File: config.mk
export PLATFORM = asap7
export DESIGN_NAME = regfile_sb
export DESIGN_NICKNAME = d
export VERILOG_FILES = /design/src/rtl/regfile_pkg.sv /design/src/rtl/regfile_sweep.sv /design/src/rtl/regfile_sb.sv
export SDC_FILE = /design/constraint.sdc
export NUM_CORES = 2
export LEC_CHECK = 0
export BUFFER_PORTS_ARGS = -buffer_cell BUFx4_ASAP7_75t_R
export CAP_MARGIN = 20
export CORE_MARGIN = 1
export CORE_UTILIZATION = 25
export CORNER = TC
export CTS_CLUSTER_DIAMETER = 40
export DETAILED_ROUTE_END_ITERATION = 7
export GPL_TIMING_DRIVEN = 0
export HOLD_SLACK_MARGIN = 6.0
export PLACE_DENSITY_LB_ADDON = 0.1
export SLEW_MARGIN = 0
export SYNTH_ARGS = -nofsm -noshare
export SYNTH_HDL_FRONTEND = slang
export SYNTH_HIERARCHICAL = 1
export SYNTH_MINIMUM_KEEP_SIZE = 0
export SYNTH_SLANG_ARGS = --single-unit
File: constraint.sdc
# times in ps, capacitances in fF
create_clock -name clk -period 500 [get_ports clk]
set_clock_uncertainty 10 [all_clocks]
set_input_delay 25 -clock clk [delete_from_list [all_inputs] [get_ports clk]]
set_output_delay 25 -clock clk [all_outputs]
set_load 5 [all_outputs]
File: src/rtl/regfile_pkg.sv
// Shared definitions for the scoreboarded register file: sweep FSM states and
// default geometry.
package regfile_pkg;

    typedef enum logic {
        ST_IDLE  = 1'b0,
        ST_SWEEP = 1'b1
    } sweep_state_e;

    localparam int DEF_XLEN = 32;
    localparam int DEF_NREG = 32;

endpackage

File: src/rtl/regfile_sweep.sv
// Clear-sweep controller: walks idx from 1 to NREG-1, one register per cycle,
// and raises clr_busy_o from the request cycle until the walk ends.
module regfile_sweep
    import regfile_pkg::*;
#(
    parameter int AW = 5
) (
    input  logic          clk,
    input  logic          rst,
    input  logic          clr_req_i,
    output logic          clr_busy_o,
    output logic          sweep_o,
    output logic [AW-1:0] idx_o,
    output logic          state_o
);

    sweep_state_e  state_q, state_d;
    logic [AW-1:0] idx_q, idx_d;

    always_ff @(posedge clk) begin
        if (rst) begin
            state_q <= ST_IDLE;
            idx_q   <= '0;
        end else begin
            state_q <= state_d;
            idx_q   <= idx_d;
        end
    end

    always_comb begin
        state_d    = state_q;
        idx_d      = idx_q;
        clr_busy_o = 1'b0;
        unique case (state_q)
            ST_IDLE: begin
                if (clr_req_i) begin
                    state_d    = ST_SWEEP;
                    idx_d      = AW'(1);
                    clr_busy_o = 1'b1;
                end
            end
            ST_SWEEP: begin
                // Register 0 is never stored, so the walk starts at 1 and the
                // increment past NREG-1 wraps idx back to 0 on exit.
                clr_busy_o = 1'b1;
                idx_d      = idx_q + AW'(1);
                if (&idx_q) begin
                    state_d = ST_IDLE;
                end
            end
            default: begin
                state_d = ST_IDLE;
                idx_d   = '0;
            end
        endcase
    end

    assign sweep_o = (state_q == ST_SWEEP);
    assign idx_o   = idx_q;
    assign state_o = state_q;

    a_sweep_idx_nonzero: assert property (@(posedge clk) disable iff (rst)
        (state_q == ST_SWEEP) |-> (idx_q != '0));

endmodule

File: src/rtl/regfile_sb.sv
// Register file with a per-register pending (scoreboard) bit, write-first
// bypass on the read ports, and a multi-cycle clear sweep.
module regfile_sb
    import regfile_pkg::*;
#(
    parameter int XLEN = DEF_XLEN,
    parameter int NREG = DEF_NREG,
    parameter int NRD  = 2,
    localparam int AW  = $clog2(NREG)
) (
    input  logic                clk,
    input  logic                rst,
    input  logic [NRD-1:0]      rd_en,
    input  logic [NRD*AW-1:0]   rd_addr,
    output logic [NRD*XLEN-1:0] rd_data,
    output logic [NRD-1:0]      rd_busy,
    input  logic                wr_en,
    input  logic [AW-1:0]       wr_addr,
    input  logic [XLEN-1:0]     wr_data,
    input  logic                iss_en,
    input  logic [AW-1:0]       iss_addr,
    input  logic                clr_req,
    output logic                clr_busy
);

    if (NREG < 4 || (NREG & (NREG - 1)) != 0) begin : g_bad_nreg
        $error("regfile_sb: NREG must be a power of two, at least 4");
    end
    if (NRD < 1 || NRD > 4) begin : g_bad_nrd
        $error("regfile_sb: NRD must be between 1 and 4");
    end

    logic [XLEN-1:0] regs_q [NREG];
    logic [XLEN-1:0] regs_d [NREG];
    logic [NREG-1:0] pend_q, pend_d;

    logic            sweep_active;
    logic            sweep_state;
    logic [AW-1:0]   sweep_idx;
    logic            wr_ok;
    logic            iss_ok;

    regfile_sweep #(
        .AW(AW)
    ) u_sweep (
        .clk       (clk),
        .rst       (rst),
        .clr_req_i (clr_req),
        .clr_busy_o(clr_busy),
        .sweep_o   (sweep_active),
        .idx_o     (sweep_idx),
        .state_o   (sweep_state)
    );

    // clr_busy covers the request cycle as well as the sweep, so gating on it
    // drops writes/issues and disables the bypass in both.
    assign wr_ok  = wr_en  && (wr_addr  != '0) && !clr_busy;
    assign iss_ok = iss_en && (iss_addr != '0) && !clr_busy;

    always_comb begin
        regs_d = regs_q;
        pend_d = pend_q;
        if (sweep_active) begin
            regs_d[sweep_idx] = '0;
            pend_d[sweep_idx] = 1'b0;
        end
        if (wr_ok) begin
            regs_d[wr_addr] = wr_data;
            pend_d[wr_addr] = 1'b0;
        end
        // Issue after writeback so a same-address pair leaves the bit set.
        if (iss_ok) begin
            pend_d[iss_addr] = 1'b1;
        end
        regs_d[0] = '0;
        pend_d[0] = 1'b0;
    end

    always_ff @(posedge clk) begin
        if (rst) begin
            for (int i = 0; i < NREG; i++) begin
                regs_q[i] <= '0;
            end
            pend_q <= '0;
        end else begin
            regs_q <= regs_d;
            pend_q <= pend_d;
        end
    end

    for (genvar k = 0; k < NRD; k++) begin : g_rd
        logic [AW-1:0] addr;
        logic          byp;

        assign addr = rd_addr[k*AW +: AW];
        assign byp  = wr_ok && (wr_addr == addr);
        assign rd_data[k*XLEN +: XLEN] = (!rd_en[k] || addr == '0) ? '0 :
                                         byp ? wr_data : regs_q[addr];
        assign rd_busy[k] = rd_en[k] && pend_q[addr] && !byp;
    end

    a_x0_zero: assert property (@(posedge clk) disable iff (rst)
        (regs_q[0] == '0) && !pend_q[0]);
    a_busy_in_sweep: assert property (@(posedge clk) disable iff (rst)
        (sweep_state == ST_SWEEP) |-> clr_busy);

endmodule
==> results.txt <==
After synthesis, the cell types taking the most area are DFFHQNx1_ASAP7_75t_R 30%, NAND2x1_ASAP7_75t_R 16%, OA21x2_ASAP7_75t_R 11%. The part of the power in registers is 38.5%. During placement, the flow inserted port buffers numbering 82. The clock input transition at the sequential cells of the worst setup and hold paths came out at around 21 ps. Entering global routing, the biggest net connects 23 pins. The worst setup path is captured at a primary output. The worst relative slew slack is 36.5%. For this run the aggregate overflow at the end of global routing stands at 0. The final count of negative-setup-slack endpoints is 11. Summed over its instances, the top area cell type makes up just over 30% of the synthesized netlist area. The mean number of vias per cell came out at roughly 10. The synthesized netlist occupies a cell area of between 900 and 1000 um^2. The root buffer cell chosen for the clock tree is BUFx16f_ASAP7_75t_R.

The vias after detailed routing came out at approximately 96000. The distinct cell type count of the synthesized netlist came out at 40. The internal power component came out at roughly 0.0045 W. The fraction of power spent switching nets is between 20 and 30%. The transition time at the pin with the least slew margin is between 200 and 250 ps. The fraction of power consumed by combinational cells is between 10% and 20%. The initial core utilization is between 20% and 30%. The number of antenna diodes came out at 0. The area growth from synthesis to layout is 9.26%. The later-pin clock latency in the skew report is 129 ps.

For this run, the top clock speed supported by timing is 1940 MHz. The startpoint identified for the worst register-to-register timing path is u_sweep/state_o. The filler-free cell count of the finished design is ~9700. In this run the remaining antenna-violating nets after routing total 0.

The slowest stage of the critical path is the BUFx2_ASAP7_75t_R cell. VDD sags by at most 0.00283 V. The number of placed instances with taps included is between 9000 and 10000. Across the run, the number of max-cap violations was 0. The starting DRC count in detailed routing is around 2300. The power density over cell area is approximately 6000 nW/um^2. The required arrival time at the worst endpoint is about 470 ps. The number of top-level pins is approximately 130. The HPWL after detailed placement is ~49000 um.

The data arrival time at the worst-slack endpoint came out at between 400 and 500 ps. The commonest cells after synthesis are 1790 x NAND2x1_ASAP7_75t_R, 1029 x DFFHQNx1_ASAP7_75t_R, 1028 x OA21x2_ASAP7_75t_R. The number of cell rows came out at 232. The net switching power is between 0.0015 and 0.002 W. Adding up every negative setup slack in the final design gives -47.7 ps. Walking the worst path, the cells encountered are BUFx6f -> INVx2 -> BUFx2 -> BUFx2 -> BUFx2 -> AOI211x1 -> OR4x1 -> AND3x1 -> OA31x2 -> BUFx4. The run finished, with violations left. The via count of the first global-routing pass came to around 74000.

The number of buffer and inverter instances along the worst setup path is 6. The checks that failed: setup timing. Of all cell types, the one taking the most synthesized area is DFFHQNx1_ASAP7_75t_R. The fraction of layout instances using a drive strength above 1 came out at between 30% and 40%. For this run, design rule violations remaining after detail routing come to 0.

The path class of the tightest hold or removal check is primary input to flop. The routed design uses around 27000 um of M3 wire. Setup repair after global routing could not meet its margin everywhere.

The final count of hold timing violations was 0. TritonCTS built the clock tree. The floorplan step defined a core boundary enclosing roughly 3900 um^2.

After synthesis the netlist holds a flip-flop and latch count of around 1000. The max-slew violation total from the final report is 0. The kind of critical path is primary input to primary output. The maximum count of clock buffers along a single path is 4. The die area came out at about 4200 um^2. In the synthesized netlist the async set-or-reset flop fraction comes to 0%. The post-synthesis net count came out at between 8000 and 9000. The worst setup slack after layout is -15.5 ps. The total number of nets in the final design came out at ~9000. The share of synthesized area occupied by flip-flops and latches is between 30 and 40%. The total iterations of the first detailed-routing run came out at 5. After synthesis, the mean cell area works out to between 0.1 and 0.15 um^2. For this design, the sink count on the clock tree is between 1000 and 1500. The number of buffers inserted during clock tree synthesis came out at 73. The most critical setup path has its startpoint at rd_addr[1]. The part of the total power dissipated in the clock network is roughly 43%. The count of yosys warnings during synthesis came out at 33. STA classifies the critical path startpoint as a primary input. By instance count, the cell type seen most on the critical path is BUFx2_ASAP7_75t_R.

The clock tree synthesis step divided the H-tree into 3 levels. Along the worst path, the maximum fanout reaches 10. For this run, the leading register cell type out of synthesis is DFFHQNx1_ASAP7_75t_R. The pre-CTS setup slack is a little under 6 ps.

The worst path in the final design needs a cycle of a little over 500 ps, including I/O delays and setup. The routed design has roughly 63000 um of wire. The wire length of the first global-routing pass came out at 75700 um. The overall routing resource usage came out at between 10% and 20%. The most common cell in the synthesized netlist is NAND2x1_ASAP7_75t_R. The routed design uses 10200 um of M4 wire. The die height is about 65 um. The die is 64.9 um wide.

After detailed routing, the average wire length per cell comes to about 6.5 um. The final weighted congestion in routability-driven placement is slightly above 0.7. The final clock period utilization by the worst path is 103%.

The sum of routed wire segments on M2 came out at roughly 23000 um. The static power due to leakage is 1060 nW. In this design, the largest share of critical-path delay is due to buffers and inverters.

In this run the most critical hold path is launched from wr_data[23]. The gate count of the mapped netlist is between 8000 and 9000. On the worst path, the slowest cell contributes a delay of about 60 ps.
==> final timing paths <==
check | to | slack [ps] | cells past startpoint
worst max-delay path | rd_data[19] | -16 | 10
worst min-delay path | regs_q[791] | 27 | 8
worst max register to register | regs_q[687] | 2 | 10
worst min register to register | regs_q[43] | 55 | 2
==> power groups by stage <==
stage | combinational (W) | clock [W] | sequential (W)
2_1_floorplan | 0.000669 | 0 | 0.00254
5_1_grt | 0.00114 | 0.00286 | 0.00246
4_1_cts | 0.00110 | 0.00277 | 0.00247
3_5_place_dp | 0.00107 | 0 | 0.00255
3_3_place_gp | 0.00107 | 0 | 0.00255
6_report | 0.00115 | 0.00278 | 0.00246
==> cells by family (layout without fill, tap and decap cells) <==
kind of cell | Yosys count | in the layout | synth area share [%]
AO/OA/AOI/OAI | 2741 | 2741 | 30.5
XOR/XNOR | 11 | 11 | 0.180
buffers and inverters | 1355 | 1840 | 8.97
flip-flops | 1029 | 1029 | 30.3
AND/OR/NAND/NOR | 3375 | 3375 | 30.1
==> flip-flops by register name, summed over array words and instances, names as in the netlist <==
name,flops
pend_q,31
regs_q,992
u_sweep/state_o,1
u_sweep/idx_o,5
==> routing by layer <==
metal | track usage [%] | vias to the layer above | share of wire (%)
M7 | 0.0509 | - | 0.038
M6 | 0.149 | 9 | 0.19
M5 | 4.75 | 112 | 4.7
M4 | 11.8 | 1508 | 16
M3 | 31.0 | 9549 | 43
M2 | 36.2 | 55200 | 36
M1 | - | 29600 | -
==> cell type report <==
type                            count  area (um^2)
Timing Repair Buffer              358         29.6
Sequential cell                  1029          300
Tap cell                          698         20.4
Inverter                          460         20.3
Fill cell                       18600         2860
Buffer                            895         69.0
Multi-Input combinational cell   6127          601
Clock buffer                      106         37.7
Clock inverter                     21         3.41
==> stage by stage <==
| step | util (%) | total power, W | hold slack, ps | instance area [um^2] |
|---|---|---|---|---|
| CTS | 27.5 | 0.00634 | 7.22 | 1080 |
| detailed placement | 25.9 | 0.00362 | 55.1 | 1020 |
| global placement | 25.9 | 0.00362 | 55.2 | 1020 |
| finish | 27.5 | 0.00639 | 26.6 | 1080 |
| floorplan | - | 0.00321 | 30.4 | 990 |
| global route | 27.5 | 0.00645 | 20.1 | 1080 |
==> tightest hold or removal path: cells and delay by family <==
family          cells  cell delay, ps
buf+inv             5             111
simple gates        2              22
compound gates      1              19
==> placed cells by master (no fill, tap or decap), types with 8 or more instances in the layout <==
cell type | Yosys | final
OR2x2_ASAP7_75t_R | 112 | 112
BUFx2_ASAP7_75t_R | 787 | 1049
BUFx4_ASAP7_75t_R | 0 | 51
INVx1_ASAP7_75t_R | 457 | 455
OA21x2_ASAP7_75t_R | 1028 | 1028
OA211x2_ASAP7_75t_R | 760 | 760
AO33x2_ASAP7_75t_R | 15 | 15
BUFx4f_ASAP7_75t_R | 11 | 46
OR4x1_ASAP7_75t_R | 100 | 100
BUFx6f_ASAP7_75t_R | 23 | 31
NAND2x1_ASAP7_75t_R | 1790 | 1790
AOI211x1_ASAP7_75t_R | 41 | 41
NOR2x1_ASAP7_75t_R | 836 | 836
OA22x2_ASAP7_75t_R | 22 | 22
AO22x1_ASAP7_75t_R | 10 | 10
BUFx24_ASAP7_75t_R | 0 | 73
AND2x2_ASAP7_75t_R | 142 | 141
AO21x1_ASAP7_75t_R | 382 | 376
OAI21x1_ASAP7_75t_R | 66 | 66
AOI21x1_ASAP7_75t_R | 262 | 262
DFFHQNx1_ASAP7_75t_R | 1029 | 1027
BUFx16f_ASAP7_75t_R | 0 | 9
AO221x1_ASAP7_75t_R | 74 | 74
BUFx3_ASAP7_75t_R | 73 | 92
AO32x1_ASAP7_75t_R | 52 | 52
INVx3_ASAP7_75t_R | 0 | 8
AND3x1_ASAP7_75t_R | 34 | 31
AND4x1_ASAP7_75t_R | 13 | 12
XNOR2x2_ASAP7_75t_R | 8 | 8
OA31x2_ASAP7_75t_R | 21 | 21
OR3x1_ASAP7_75t_R | 335 | 335
==> repair_timing <==
item / 4_1_cts / 5_1_grt
setup buffers: 16 / 2
gates cloned: 1 / 0
hold buffers: 257 / 0
endpoints found under the setup margin: 83 / 21
endpoints found under the hold margin: 258 / 0
pin swaps: 51 / 10
gates resized for setup: 62 / 7
No activity file was read; power rests on OpenSTA's default activity.
